--- src/rtl/uart_sched_pkg.sv ---
// uart_sched_pkg: shared widths and FSM state encoding for the uart transaction scheduler
package uart_sched_pkg;
    localparam int UART_DW = 8;
    localparam int UART_AW = 32;
    localparam int ID_W = 3;
    typedef enum logic [1:0] {IDLE = 2'd0, LOAD = 2'd1, RUN = 2'd2, CLEAR = 2'd3} state_t;
endpackage

--- src/rtl/rr_arbiter_onehot.sv ---
// rr_arbiter_onehot: combinational round-robin pick of the first request at or after ptr
module rr_arbiter_onehot import uart_sched_pkg::*; #(
    parameter int NREQ = 4
) (
    input  logic [NREQ-1:0] req,
    input  logic [ID_W-1:0] ptr,
    output logic [NREQ-1:0] onehot,
    output logic [ID_W-1:0] idx,
    output logic            any
);
    logic [ID_W-1:0] hi, lo;
    logic hi_v;
    // Descending scan leaves the lowest match in each candidate; hi covers [ptr..], lo the wrap.
    always_comb begin
        hi = '0;
        lo = '0;
        hi_v = 1'b0;
        any = 1'b0;
        for (int i = NREQ - 1; i >= 0; i--) begin
            if (req[i]) begin
                lo = ID_W'(i);
                any = 1'b1;
                if (ID_W'(i) >= ptr) begin
                    hi = ID_W'(i);
                    hi_v = 1'b1;
                end
            end
        end
        idx = hi_v ? hi : lo;
        onehot = any ? NREQ'(1) << idx : '0;
    end
endmodule

--- src/rtl/uart_txn_sched.sv ---
// uart_txn_sched: round-robin sequencer sharing one uart among NREQ requesters
module uart_txn_sched import uart_sched_pkg::*; #(
    parameter int NREQ = 4,
    parameter int TIMEOUT = 4096,
    parameter int CLR_CYCLES = 2
) (
    input  logic                 clk,
    input  logic                 reset,
    input  logic [NREQ-1:0]      req,
    input  logic [NREQ*8-1:0]    req_data,
    output logic [NREQ-1:0]      gnt,
    output logic                 rsp_valid,
    output logic [ID_W-1:0]      rsp_id,
    output logic [UART_DW-1:0]   rsp_data,
    output logic [UART_AW-1:0]   rsp_addr,
    output logic                 rsp_err,
    output logic                 busy,
    output logic [15:0]          done_cnt,
    output logic                 uart_en,
    output logic                 uart_reset,
    output logic [UART_DW-1:0]   uart_data_in,
    input  logic [UART_DW-1:0]   uart_data_out,
    input  logic                 uart_done,
    input  logic [UART_AW-1:0]   uart_address
);
    localparam int CW = $clog2(TIMEOUT + 1);
    localparam int KW = $clog2(CLR_CYCLES + 1);
    state_t state;
    logic [ID_W-1:0] rr_ptr, idx, a_idx;
    logic [NREQ-1:0] a_onehot, win;
    logic a_any;
    logic [CW-1:0] cnt;
    logic [KW-1:0] clr_cnt;
    logic [UART_DW-1:0] sel;
    logic fin;
    rr_arbiter_onehot #(.NREQ(NREQ)) arb (
        .req(req),
        .ptr(rr_ptr),
        .onehot(a_onehot),
        .idx(a_idx),
        .any(a_any)
    );
    always_comb begin
        sel = '0;
        for (int i = 0; i < NREQ; i++) sel |= a_onehot[i] ? req_data[8*i +: 8] : '0;
    end
    // done beats the timeout when both land in the same cycle
    assign fin = uart_done || cnt == CW'(TIMEOUT - 1);
    always_ff @(posedge clk) begin
        if (reset) begin
            state <= IDLE;
            rr_ptr <= '0;
            idx <= '0;
            win <= '0;
            cnt <= '0;
            clr_cnt <= '0;
            gnt <= '0;
            rsp_valid <= 1'b0;
            rsp_id <= '0;
            rsp_data <= '0;
            rsp_addr <= '0;
            rsp_err <= 1'b0;
            busy <= 1'b0;
            done_cnt <= '0;
            uart_en <= 1'b0;
            uart_reset <= 1'b1;
            uart_data_in <= '0;
        end else begin
            gnt <= '0;
            rsp_valid <= 1'b0;
            done_cnt <= done_cnt + 16'(state == RUN && uart_done);
            case (state)
                IDLE: begin
                    uart_reset <= 1'b0;
                    if (a_any) begin
                        idx <= a_idx;
                        win <= a_onehot;
                        uart_data_in <= sel;
                        busy <= 1'b1;
                        state <= LOAD;
                    end
                end
                LOAD: begin
                    gnt <= win;
                    rr_ptr <= idx == ID_W'(NREQ - 1) ? '0 : idx + ID_W'(1);
                    uart_en <= 1'b1;
                    cnt <= '0;
                    state <= RUN;
                end
                RUN: begin
                    cnt <= cnt + CW'(1);
                    if (fin) begin
                        rsp_valid <= 1'b1;
                        rsp_id <= idx;
                        rsp_err <= !uart_done;
                        rsp_data <= uart_done ? uart_data_out : '0;
                        rsp_addr <= uart_done ? uart_address : '0;
                        uart_en <= 1'b0;
                        uart_reset <= 1'b1;
                        clr_cnt <= '0;
                        state <= CLEAR;
                    end
                end
                CLEAR: begin
                    clr_cnt <= clr_cnt + KW'(1);
                    if (clr_cnt == KW'(CLR_CYCLES - 1)) begin
                        uart_reset <= 1'b0;
                        busy <= 1'b0;
                        state <= IDLE;
                    end
                end
                default: state <= IDLE;
            endcase
        end
    end
endmodule
--- config.mk ---
export PLATFORM = asap7
export DESIGN_NAME = uart_txn_sched
export DESIGN_NICKNAME = d
export VERILOG_FILES = /design/src/rtl/uart_sched_pkg.sv /design/src/rtl/rr_arbiter_onehot.sv /design/src/rtl/uart_txn_sched.sv
export SDC_FILE = /design/constraint.sdc
export NUM_CORES = 1
export LEC_CHECK = 0
export ABC_AREA = 1
export BUFFER_PORTS_ARGS = -buffer_cell BUFx4_ASAP7_75t_R
export CAP_MARGIN = 0
export CORE_MARGIN = 1.5
export CORE_UTILIZATION = 38
export CORNER = BC
export DETAILED_ROUTE_END_ITERATION = 10
export GPL_TIMING_DRIVEN = 1
export SLEW_MARGIN = 40
export SYNTH_ARGS = -nofsm -noshare
export SYNTH_HDL_FRONTEND = slang
export SYNTH_HIERARCHICAL = 1
export SYNTH_MINIMUM_KEEP_SIZE = 0
export SYNTH_SLANG_ARGS = --single-unit
--- constraint.sdc ---
# times in ps, capacitances in fF
create_clock -name clk -period 350 [get_ports clk]
set_input_delay 0 -clock clk [delete_from_list [all_inputs] [get_ports clk]]
set_output_delay 0 -clock clk [all_outputs]
set_load 2 [all_outputs]
# [Yosys cells after proc, flatten, opt, wreduce, memory -nomap -nowiden]
# Cells that the tools add are included.
[classes] addsub=4 magnitude_cmp=4 eq_ne=9 shift=1 mux=48 n_bitwise=5 n_reduce_logical=17
[ops] cell="$mux W8" count=5
[ops] cell="$mux W32" count=1
[ops] cell="$mux W3" count=9
[ops] cell="$pmux W13 S2" count=1
[ops] cell="$or A8 B8 Y8" count=3
[ops] cell="$mux W2" count=9
[ops] cell="$mux W1" count=17
[ops] cell="$add A16 B1 Y16" count=1
[ops] cell="$add A13 B1 Y13 const B" count=1
[ops] cell="$eq A13 B12 Y1 const B" count=1
[ops] cell="$reduce_and A3 Y1" count=3
[ops] cell="$pmux W2 S4" count=1
[ops] cell="$reduce_and A2 Y1" count=4
[ops] cell="$ge A1 B3 Y1 const A" count=2
[ops] cell="$ge A2 B3 Y1 const A" count=2
[ops] cell="$ne A2 B2 Y1 const B" count=3
[ops] cell="$reduce_bool A2 Y1" count=3
[ops] cell="$eq A2 B1 Y1 const B" count=2
[ops] cell="$eq A2 B2 Y1 const B" count=2
[ops] cell="$mux W4" count=1
[ops] cell="$pmux W1 S2" count=2
[ops] cell="$pmux W2 S2" count=1
[ops] cell="$reduce_or A2 Y1" count=2
[ops] cell="$shl A1 B3 Y4 const A" count=1
[ops] cell="other kinds (10)" count=11
[totals] reg_bits=103 out_inout_bits=76 elab_cells=105

# [Longest topological paths before layout]
# Gate-level depths: netlist (run 1).
[logic_depth] depth_word=16 depth_mapped=11 depth_no_buf=11

# [Hierarchy]
# Netlist (run 1), hierarchy kept.
[by_module_without_submodules] mod="uart_txn_sched" n_inst=1 cells_each=536 area_each_um2=69.678 seq_area_each_um2=30.035
[by_module_without_submodules] mod="rr_arbiter_onehot" n_inst=1 cells_each=40 area_each_um2=3.645 seq_area_each_um2=0.000

# [Worst setup path before layout (run 1)]
# Ideal clock, no wire load.
[synth_timing] path_type="register to register" from="register rr_ptr[0]" to="register uart_data_in[7]" setup_ps=7.1 arrival_time_ps=208.1 required_ps=342.9 slack_ps=134.8 path_stages_with_launch=11 synth_period_minus_slack_ps=215.2 path_cell_list="DFFHQNx1 -> INVx1 -> NAND2x1 -> INVx2 -> OAI21x1 -> OAI21x1 -> NAND2x1 -> NOR2x1 -> AO22x1 -> AO221x1 -> OA21x2"
[synth_via] elab_chain_cells=16 elab_cells_between_ends=30 cone_classes="order compare: 4; shift: 1; mux: 22; bitwise: 3"
[synth_rtl] element="from (decl)" line_no="uart_txn_sched.sv:29" text="logic [ID_W-1:0] rr_ptr, idx, a_idx;"
[synth_rtl] element="from (signal assigned)" line_no="uart_txn_sched.sv:85" text="rr_ptr <= idx == ID_W'(NREQ - 1) ? '0 : idx + ID_W'(1);"
[synth_rtl] element="$ge A2 B3 Y1" line_no="rr_arbiter_onehot.sv:23" text="if (ID_W'(i) >= ptr) begin"
[synth_rtl] element="$mux W2 / $mux W1 (equally long branches)" line_no="rr_arbiter_onehot.sv:23"
[synth_rtl] element="$mux W3 / $mux W1 (equally long branches)" line_no="rr_arbiter_onehot.sv:20" text="if (req[i]) begin"
[synth_rtl] element="$mux W3 / $mux W1 (equally long branches)" line_no="rr_arbiter_onehot.sv:23"
[synth_rtl] element="$mux W3 / $mux W1 (equally long branches)" line_no="rr_arbiter_onehot.sv:20"
[synth_rtl] element="$mux W3 / $mux W1 (equally long branches)" line_no="rr_arbiter_onehot.sv:23"
[synth_rtl] element="$mux W3 / $mux W1 (equally long branches)" line_no="rr_arbiter_onehot.sv:20"
[synth_rtl] element="$mux W3 / $mux W1 (equally long branches)" line_no="rr_arbiter_onehot.sv:23"
[synth_rtl] element="$mux W3 / $mux W1 (equally long branches)" line_no="rr_arbiter_onehot.sv:20"
[synth_rtl] element="$mux W3 *" line_no="rr_arbiter_onehot.sv:29" text="idx = hi_v ? hi : lo;"
[synth_rtl] element="$shl A1 B3 Y4 *" line_no="rr_arbiter_onehot.sv:30" text="onehot = any ? NREQ'(1) << idx : '0;"
[synth_rtl] element="$mux W4 *" line_no="rr_arbiter_onehot.sv:30"
[synth_rtl] element="via a_onehot[1]" line_no="uart_txn_sched.sv:30" text="logic [NREQ-1:0] a_onehot, win;"
[synth_rtl] element="$mux W8 *" line_no="uart_txn_sched.sv:45" text="for (int i = 0; i < NREQ; i++) sel |= a_onehot[i] ? req_data[8*i +: 8] : '0;"
[synth_rtl] element="$or A8 B8 Y8 * (3 in a row)" line_no="uart_txn_sched.sv:45"
[synth_rtl] element="to (signal assigned)" line_no="uart_txn_sched.sv:78" text="uart_data_in <= sel;"
[synth_rtl] element="to (decl)" line_no="uart_txn_sched.sv:21" text="output logic [UART_DW-1:0] uart_data_in,"
# Mark *: on every way through the listed nets, which the timed path passes. The rest lies on a longest branch.
# A chain may end at the register's enable or synchronous reset.

# [Worst setup path after layout (run 1)]
[layout_timing] from="register state[0]" to="register rsp_addr[3]"
[layout_via] elab_chain_cells=2
[layout_rtl] element="from (decl)" line_no="uart_txn_sched.sv:28" text="state_t state;"
[layout_rtl] element="from (signal assigned)" line_no="uart_txn_sched.sv:51" text="state <= IDLE;"
[layout_rtl] element="from (signal assigned)" line_no="uart_txn_sched.sv:80" text="state <= LOAD;"
[layout_rtl] element="from (signal assigned)" line_no="uart_txn_sched.sv:88" text="state <= RUN;"
[layout_rtl] element="$eq A2 B2 Y1" line_no="uart_txn_sched.sv:72" text="case (state)"
[layout_rtl] element="$reduce_and A2 Y1 (no source line)"
[layout_rtl] element="to (signal assigned)" line_no="uart_txn_sched.sv:97" text="rsp_addr <= uart_done ? uart_address : '0;"
[layout_rtl] element="to (decl)" line_no="uart_txn_sched.sv:15" text="output logic [UART_AW-1:0] rsp_addr,"
# Every way passes these cells.

==> impl_results.md, run 1 <==
- M3 routed WL: 786 um
- Clock root buffer master: BUFx4
- Critical path fanouts, max: 41
- PwrDens: 10200 nW/um^2
- Worst-Margin Slew: 114 ps
- Wl on M2: 617 um
- Startpoint Class: register
- CTS tree: done
- Placer congestion estimate: 0.522
- Layout fillers: 999
- Residual DRC: 0
- Share of cells above drive strength 1: 0.471
- Fmax: 3890 MHz
- Status: completed
- Clock latency on the worst-skew pair: 50 ps
- Worst slew margin: 0.644
- Crit Path Category: register to register
- Final min period: 257 ps
- Worst hold path class: primary input to register
- Peak supply drop: 2940 uV
- Avg Cell Area, Syn: 0.127 um^2
- Post_cts resized: 0
- Fin nets: 977
- Total Wirelength: 1.60 mm
- Crit-path slowest cell: DFFHQNx1
- Post-DP HPWL: 1.20 mm
- Largest net degree at the start of global routing: 42
- Async SR Flop Fraction: 0
- Via count of the first global-routing pass: 5909
- Netlist cell types: 34
- Routed len/inst: 1.59 um
- Die width: 16.9 um
- Standard-cell row count: 51
- GRT Overall Usage: 0.0707
- CP arrival: 301 ps
- Worst-path clk slew: 24 ps
- WP buf/inv: 4
- CP startpoint: state[0]
- Mapped Cells: 576
- Fin util: 0.546
- Top FF cell, synth: DFFHQNx1
- Num Clock Sinks: 103
- CP required: 394 ps
- Worst R2R Start: state[0]
- DRT antenna net count: 0
- Register area share after synthesis: 0.410
- Max clock buf depth: 2
- Clk_skew: 3.73 ps
- Drt initial violations: 64
- # setup viols final: 0
- Mapped Nets: 655
- DRT Pass-1 Iters: 4
- Die Ht: 16.9 um
- Final Hold Fails: 0
- Synthesized flop and latch total: 103
- Period utilisation layout: 0.734
- Count of pins over their slew limit: 0
- Ys Warns: 33
- Initial Util: 0.384
- Setup Buffers After CTS: 0
- Area Growth Syn to Fin: 42.3%
- Post-Place Worst Slack: 113 ps
- First-pass GRT wire length: 2.69 mm
- CTS buffer count: 9
- H-tree depth: 3
- Leakage Power: 66.5 nW
- Num ports: 155
- MaxCap Viol Count: 0
- Most frequent cells in the layout: 175 x BUFx2, 163 x BUFx4, 119 x INVx1
- Hold Crit Start: uart_address[12]
- Synthesized area: 73.3 um^2
- Commonest non-fill, non-tap cell in the layout: BUFx2
- Crit end category: register
- Critical path's top delay family: buffers and inverters
- Crit-path cells: INVx2 > NOR2x2 > INVx2 > OAI21x1 > BUFx6f > OAI21x1 > BUFx2
- Total grt overflow: 0
- IO Port Bufs: 154
- Vias: 5724
- Post-CTS Hold Fix Bufs: 168
- Die area: 285 um^2
- M4 WL: 129 um
- Via/cell ratio: 5.70
- Worst Slack Setup Final: 93.1 ps
- Setup_tns: 0 ps
- CP max stage delay: 67 ps
- Inserted Diodes: 0
- Core area: 191 um^2
- RSZ-0062 raised after global routing: no
-- power by group --
group	switching, mW	internal (mW)
Sequential	0.0195	0.488
Combinational	0.141	0.168
Clock	0.161	0.0844
-- metrics by stage --
step	power, mW	std cells	area [um^2]	hold WS (ps)
global placement	0.781	815	90.0	21.3
global route	1.10	1005	104	0.155
detailed placement	0.782	815	90.0	21.8
floorplan	0.708	576	73.3	3.14
CTS	1.07	999	104	-4.51
finish	1.06	1005	104	1.77
-- path summary, 6_finish.rpt --
check / to / slack, ps / cells past startpoint
worst min-delay path: rsp_addr[12] / 2 / 6
worst max-delay path: rsp_addr[3] / 93 / 7
worst max register to register: rsp_addr[3] / 93 / 7
worst min register to register: rsp_addr[10] / 35 / 1
-- cell usage after synthesis (8+ instances only) --
library cell  instances  area share
DFFHQNx1            103        0.41
AO221x1               8       0.016
AND3x1               20       0.024
OA21x2               38       0.053
AO21x1               13       0.016
BUFx2                14       0.014
NOR2x1               44       0.052
AO22x1               11       0.020
AOI21x1              19       0.030
OAI21x1              61       0.097
AND2x2                8      0.0095
NOR2x2                8       0.016
INVx1               119       0.071
NAND3x1              10       0.022
NAND2x1              59       0.070
-- final cells by class --
cell class                      instances  area, um^2  share of cell area
Timing Repair Buffer                  332        28.9               0.277
Inverter                              127        5.74              0.0551
Clock inverter                          5       0.510             0.00489
Sequential cell                       103        30.0               0.288
Tie cell                                1      0.0437            0.000419
Clock buffer                           11        1.11              0.0106
Multi-Input combinational cell        324        35.0               0.336
Tap cell                              102        2.97              0.0285
-- registers in the layout, summed over array words and instances, names as in the netlist --
| signal | count |
|---|---|
| rsp_addr | 32 |
| done_cnt | 16 |
| cnt | 13 |
| rsp_data | 8 |
| uart_data_in | 8 |
| gnt | 4 |
| win | 4 |
| idx | 3 |
| rr_ptr | 3 |
| rsp_id | 3 |
| clr_cnt | 2 |
| state | 2 |
| busy | 1 |
| rsp_err | 1 |
| rsp_valid | 1 |
| uart_en | 1 |
| uart_reset | 1 |
-- metal layers --
layer,vias to the layer above,global-route usage,share of wire
M7,-,0,0
M6,0,0,0
M5,2,0.0246,0.042
M4,80,0.0254,0.081
M3,246,0.147,0.49
M2,2937,0.146,0.39
M1,2459,-,-
-- worst min-delay path, cell delays in order --
cell and delay, ps:
BUFx2 11, BUFx4 17, BUFx2 13, NAND2x1 7, BUFx2 13, OAI21x1 5
-- kinds of logic (layout without fill, tap and decap cells) --
family | count (synthesis) | count (layout) | synth area share
AND/OR/NAND/NOR | 162 | 162 | 0.220
AO/OA/AOI/OAI | 157 | 157 | 0.246
buffers and inverters | 148 | 475 | 0.112
flip-flops | 103 | 103 | 0.410
XOR/XNOR | 5 | 5 | 0.0109
other | 1 | 1 | 0.000597
No activity file was read; power rests on OpenSTA's default activity.
==> run 2, diff against run 1 <==
--- a/config.mk
+++ b/config.mk
@@ -5,7 +5,7 @@
 export SDC_FILE = /design/constraint.sdc
 export NUM_CORES = 1
 export LEC_CHECK = 0
-export ABC_AREA = 1
+export ABC_AREA = 0
 export BUFFER_PORTS_ARGS = -buffer_cell BUFx4_ASAP7_75t_R
 export CAP_MARGIN = 0
 export CORE_MARGIN = 1.5
==> constraint.sdc (replaced) <==
# times in ps, capacitances in fF
create_clock -name clk -period 249 [get_ports clk]
set_input_delay 0 -clock clk [delete_from_list [all_inputs] [get_ports clk]]
set_output_delay 0 -clock clk [all_outputs]
set_load 2 [all_outputs]
==> run 2 against run 1 <==
Setup slack got worse by 89 ps. Count of clock-buffer cells in the layout stayed put. Clock skew is 0.91 ps higher. Synthesized cell count fell by 10%.
==> impl_results.md, run 2 <==
- Status: completed
- Core area: 176 um^2
- Worst slew margin: 0.708
- Via count of the first global-routing pass: 5709
- Worst Slack Setup Final: 4.26 ps
- Total grt overflow: 0
- Top flop regs: rsp_addr x32, done_cnt x16, cnt x13
- Placed cell area: 85.0 um^2
- Routed len/inst: 1.88 um
- Critical path's most frequent cell: OR5x1
- DRT antenna net count: 0
- Async SR Flop Fraction: 0
- Post-Place Cells: 748
- Hold Crit Start: uart_address[26]
- Die Ht: 16.4 um
- Worst R2R Start: cnt[7]
- Standard-cell row count: 49
- Post-Place Worst Slack: 15.0 ps
- Total Wirelength: 1.73 mm
- Mapped Nets: 595
- Period utilisation layout: 0.983
- Crit end category: register
- Avg Cell Area, Syn: 0.132 um^2
- H-tree depth: 3
- Num ports: 155
- Critical path fanouts, max: 40
- Worst hold path class: primary input to register
- PwrDens: 15700 nW/um^2
- Yosys top cell area share: 0.442
- CTS buffer count: 9
- Fin nets: 898
- Commonest non-fill, non-tap cell in the layout: BUFx4
- DRT Pass-1 Iters: 4
- Cell Count, Final, Fillers Out: 922
- CTS tree: done
- Design Area, Final: 99.1 um^2
- CP arrival: 295 ps
- Fmax: 4090 MHz
- MaxCap Viol Count: 0
- Top reg by flops: rsp_addr
- IO Port Bufs: 154
- Register area share after synthesis: 0.442
- Mapped Cells: 516
- Most frequent cells in the layout: 163 x BUFx4, 157 x BUFx2, 103 x DFFHQNx1
- GRT Overall Usage: 0.0765
- Gr busiest metal: M2
- Num Clock Sinks: 103
- CP max stage delay: 49 ps
- Global Route M4 Usage: 0.0269
- Synthesized area: 68.0 um^2
- M3 Usage GRT: 0.149
- Placer congestion estimate: 0.543
- Die area: 268 um^2
- Crit-path slowest cell: AO22x2
- Clock latency on the worst-skew pair: 51 ps
- M2 usage: 0.170
- CP startpoint: cnt[7]
- Netlist cell types: 36
- Crit Path Category: register to register
- Via/cell ratio: 6.52
- Setup_tns: 0 ps
- Drt initial violations: 177
- Worst-path clk slew: 25 ps
- Max clock buf depth: 2
- Largest net degree at the start of global routing: 41
- Residual DRC: 0
- First-pass GRT wire length: 2.68 mm
- Initial Util: 0.385
- Dominant cell type by area after synthesis: DFFHQNx1
- Share of cells above drive strength 1: 0.496
- Clk_skew: 4.64 ps
- Clock root buffer master: BUFx4
- RSZ-0062 raised after global routing: no
- # setup viols final: 0
- Area Growth Syn to Fin: 45.7%
- Worst-Margin Slew: 93.5 ps
- Synth area leaders: DFFHQNx1 44%, AO32x1 6.9%, INVx1 6.3%, OA211x2 4.1%, BUFx2 3.1%
- Final Hold Fails: 0
- Final min period: 245 ps
- Max reg flops: 32
- Startpoint Class: register
- Die width: 16.4 um
- Top FF cell, synth: DFFHQNx1
- Inserted Diodes: 0
- Post-synth top cells: 103 x DFFHQNx1, 98 x INVx1, 40 x AO32x1
- Ys Warns: 33
- Crit-path cells: OR5x1 > OR5x1 > AO22x2 > AO32x1 > BUFx2
- Post_cts resized: 0
- Most frequent cell after synthesis: DFFHQNx1
- Post-DP HPWL: 1.21 mm
- CP required: 299 ps
- Vias: 6012
- Leakage Power: 61.5 nW
- Peak supply drop: 4010 uV
- Fin Hold WS: 2.49 ps
- Synthesized flop and latch total: 103
- Count of pins over their slew limit: 0
## run 2: cell count changes after synthesis, sizes merged, moves of 10 or more
cell   change
AO32      +40
AOI21     -12
BUF       +13
INV       -29
NAND2     -44
NAND3     -10
NOR2      -28
OA21      -30
OA211     +22
OAI21     -52
OR2       +11
OR3       +21
## run 2: worst paths after layout
check                      end  depth (start not counted)  slack (ps)
setup / recovery   rsp_data[2]                          5           4
hold / removal    rsp_addr[26]                          5           2
setup reg to reg   rsp_data[2]                          5           4
hold reg to reg         gnt[1]                          1          36
## run 2: final cells by class
type | instances | area (um^2)
Clock buffer | 11 | 1.27
Clock inverter | 5 | 1.17
Fill cell | 889 | 77.4
Inverter | 98 | 4.29
Multi-Input combinational cell | 280 | 30.8
Sequential cell | 103 | 30.0
Tap cell | 98 | 2.86
Tie cell | 1 | 0.0437
Timing Repair Buffer | 326 | 28.6
## run 2: kinds of logic after synthesis
group           after synthesis  share of synthesized area
xor+xnor                      5                     0.0118
simple gates                142                      0.195
compound gates              133                      0.246
other cells                   1                   0.000643
buf+inv                     132                      0.104
flops                       103                      0.442
## run 2: timing repair
item / 4_1_cts / 5_1_grt
hold buffers: 149 / 8
endpoints found under the setup margin: 0 / 9
endpoints found under the hold margin: 70 / 8
setup buffers: 0 / 1
## run 2: power breakdown
group          switching [mW]  internal (mW)  leakage (nW)
Clock                   0.234          0.143          1.45
Combinational           0.200          0.254          43.2
Sequential             0.0275          0.696          16.8
Total                   0.461           1.09          61.5
## run 2: through the flow
step           total power [mW]   util
6_report                   1.55  0.561
5_1_grt                    1.60  0.561
4_1_cts                    1.55  0.557
3_5_place_dp               1.13  0.482
3_3_place_gp               1.13  0.482
2_1_floorplan              1.01      -
## run 2: routing by layer
metal,routed length (um),share of wire,vias to the layer above
M1,-,-,2422
M2,687,0.40,3176
M3,797,0.46,347
M4,173,0.10,63
M5,72,0.042,2
M6,0,0,2
M7,1,0.00058,-
## run 2: worst max-delay path, delay by kind of cell (launching register included)
| kind | cells | cell delay, ps |
|---|---|---|
| simple gates | 2 | 86 |
| compound gates | 2 | 87 |
| flops | 1 | 48 |
| buf+inv | 1 | 14 |
==> run 3, diff against run 2 <==
--- a/config.mk
+++ b/config.mk
@@ -13,6 +13,7 @@
 export CORNER = BC
 export DETAILED_ROUTE_END_ITERATION = 10
 export GPL_TIMING_DRIVEN = 1
+export MAX_ROUTING_LAYER = M5
 export SLEW_MARGIN = 40
 export SYNTH_ARGS = -nofsm -noshare
 export SYNTH_HDL_FRONTEND = slang
==> run 3 against run 2 <==
Sequential power about the same. Flip-flop and latch count unchanged. Clock skew fell by 1.2 ps. Design area fell by 0.72%. Die area did not move. Hold slack better by 0.64 ps. Via count about the same.
==> impl_results.md, run 3 (synthesis results as in run 2) <==
- Post-DP HPWL: 1.21 mm
- Status: completed
- Critical path fanouts, max: 40
- Max reg flops: 32
- Num ports: 155
- Peak supply drop: 4430 uV
- Standard-cell row count: 49
- Die Ht: 16.4 um
- Crit-path slowest cell: AO22x2
- Clk_skew: 3.48 ps
- Vias: 6013
- Most frequent cells in the layout: 163 x BUFx4, 154 x BUFx2, 103 x DFFHQNx1
- Initial Util: 0.385
- Crit-path cells: OR5x1 > OR5x1 > AO22x2 > AO32x1 > BUFx2
- Crit Path Category: register to register
- Top reg by flops: rsp_addr
- Crit end category: register
- Via/cell ratio: 6.54
- Startpoint Class: register
- Via count of the first global-routing pass: 5900
- Count of pins over their slew limit: 0
- CTS buffer count: 9
- Die area: 268 um^2
- Critical path's most frequent cell: OR5x1
- Fin Hold WS: 3.12 ps
- H-tree depth: 3
- Worst R2R Start: cnt[7]
- Total Wirelength: 1.80 mm
- Worst hold path class: primary input to register
- Die width: 16.4 um
- Fin nets: 895
- Combinational share of power: 0.289
- Max clock buf depth: 2
- CP required: 299 ps
- Worst slew margin: 0.700
- Hold Crit Start: req_data[26]
- DRT Pass-1 Iters: 4
- First-pass GRT wire length: 2.84 mm
- Period utilisation layout: 0.997
- GRT Overall Usage: 0.105
- Total grt overflow: 0
- CP max stage delay: 49 ps
- # setup viols final: 0
- Share of cells above drive strength 1: 0.495
- Clk network pwr share: 0.248
- Reg2reg end: rsp_addr[28]
- CTS tree: done
- Fin util: 0.557
- Sequential Power Share: 0.463
- Hold Path End: uart_data_in[2]
- Num Clock Sinks: 103
- Worst-Margin Slew: 96.0 ps
- Fmax: 4030 MHz
- CP arrival: 298 ps
- Commonest non-fill, non-tap cell in the layout: BUFx4
- Internal power: 1.12 mW
- Switching pwr: 445 uW
- Worst-path clk slew: 24 ps
- Top flop regs: rsp_addr x32, done_cnt x16, cnt x13
- IO Port Bufs: 154
- Critical path's top delay family: simple AND/OR/NAND/NOR gates
- Setup_tns: 0 ps
- Residual DRC: 0
- Post-Place Cells: 749
- Flop2flop setup slack: 0.6 ps
- Routed len/inst: 1.96 um
- Switch share: 0.284
- Cell Count, Final, Fillers Out: 919
- Post-Place Worst Slack: 14.3 ps
- DRT antenna net count: 0
- WP buf/inv: 1
- MaxCap Viol Count: 0
- Worst reg2reg path depth: 5
- Area Growth Syn to Fin: 44.6%
- Largest net degree at the start of global routing: 42
- RSZ-0062 raised after global routing: yes
- Final Hold Fails: 0
- Worst hold stages: 4
- Clock root buffer master: BUFx4
- Clock latency on the worst-skew pair: 49 ps
- Placer congestion estimate: 0.620
- Inserted Diodes: 0
- Leakage Power: 61.5 nW
- Drt initial violations: 163
- PwrDens: 15900 nW/um^2
- Worst Slack Setup Final: 0.645 ps
- Final min period: 248 ps
- Core area: 176 um^2
==> run 3: cell count changes in the layout (fill, tap and decap cells not counted), sizes merged <==
cell     delta
INV         +1
BUF         -1
CKINVDC     -3
==> run 3: worst register-to-register path, stage delays in order, from the launching register on <==
cell,delay (ps)
DFFHQNx1,48
OR5x1,43
OR5x1,45
AO22x2,49
AO32x1,51
BUFx2,14
==> run 3: how the worst max path moves through the flow <==
stage / endpoint / start / depth (start not counted) / slack [ps]
6_report: rsp_addr[28] / cnt[7] / 5 / 0.6
3_3_place_gp: rsp_addr[0] / cnt[7] / 4 / 17
2_1_floorplan: uart_data_in[7] / rr_ptr[1] / 8 / 36
4_1_cts: rsp_addr[19] / cnt[7] / 5 / 7
5_1_grt: rsp_addr[31] / cnt[7] / 5 / -3
3_5_place_dp: rsp_data[7] / cnt[7] / 4 / 14
==> run 3: cell type report <==
cell class	count	area, um^2
Multi-Input combinational cell	280	30.8
Sequential cell	103	30.0
Inverter	98	4.29
Clock buffer	13	1.66
Clock inverter	3	0.262
Tap cell	98	2.86
Timing Repair Buffer	323	28.4
Tie cell	1	0.0437
Fill cell	896	78.1
==> run 3: what timing repair did <==
| action | CTS | global route |
|---|---|---|
| gates resized for setup | 0 | 0 |
| hold buffers | 149 | 4 |
| endpoints found under the hold margin | 71 | 4 |
| setup buffers | 0 | 1 |
| endpoints found under the setup margin | 0 | 38 |
==> run 3: metrics by stage <==
step	area, um^2	power, mW
after floorplan	68.0	1.01
after global placement	85.1	1.13
after detailed placement	85.1	1.13
after CTS	97.9	1.57
after global routing	98.3	1.62
final	98.3	1.57
==> run 3: power by group through the flow <==
stage	logic (mW)	clock network, mW	registers [mW]
CTS	0.448	0.393	0.726
finish	0.453	0.389	0.726
global placement	0.377	0	0.752
global route	0.476	0.412	0.729
floorplan	0.264	0	0.747
detailed placement	0.380	0	0.752
==> run 3: per-layer routing <==
layer,vias up,global-route usage,wire length [um]
M6,0,-,0
M5,0,0.0266,77
M3,354,0.162,844
M4,62,0.0277,167
M2,3181,0.178,713
M7,-,-,0
M1,2416,-,-
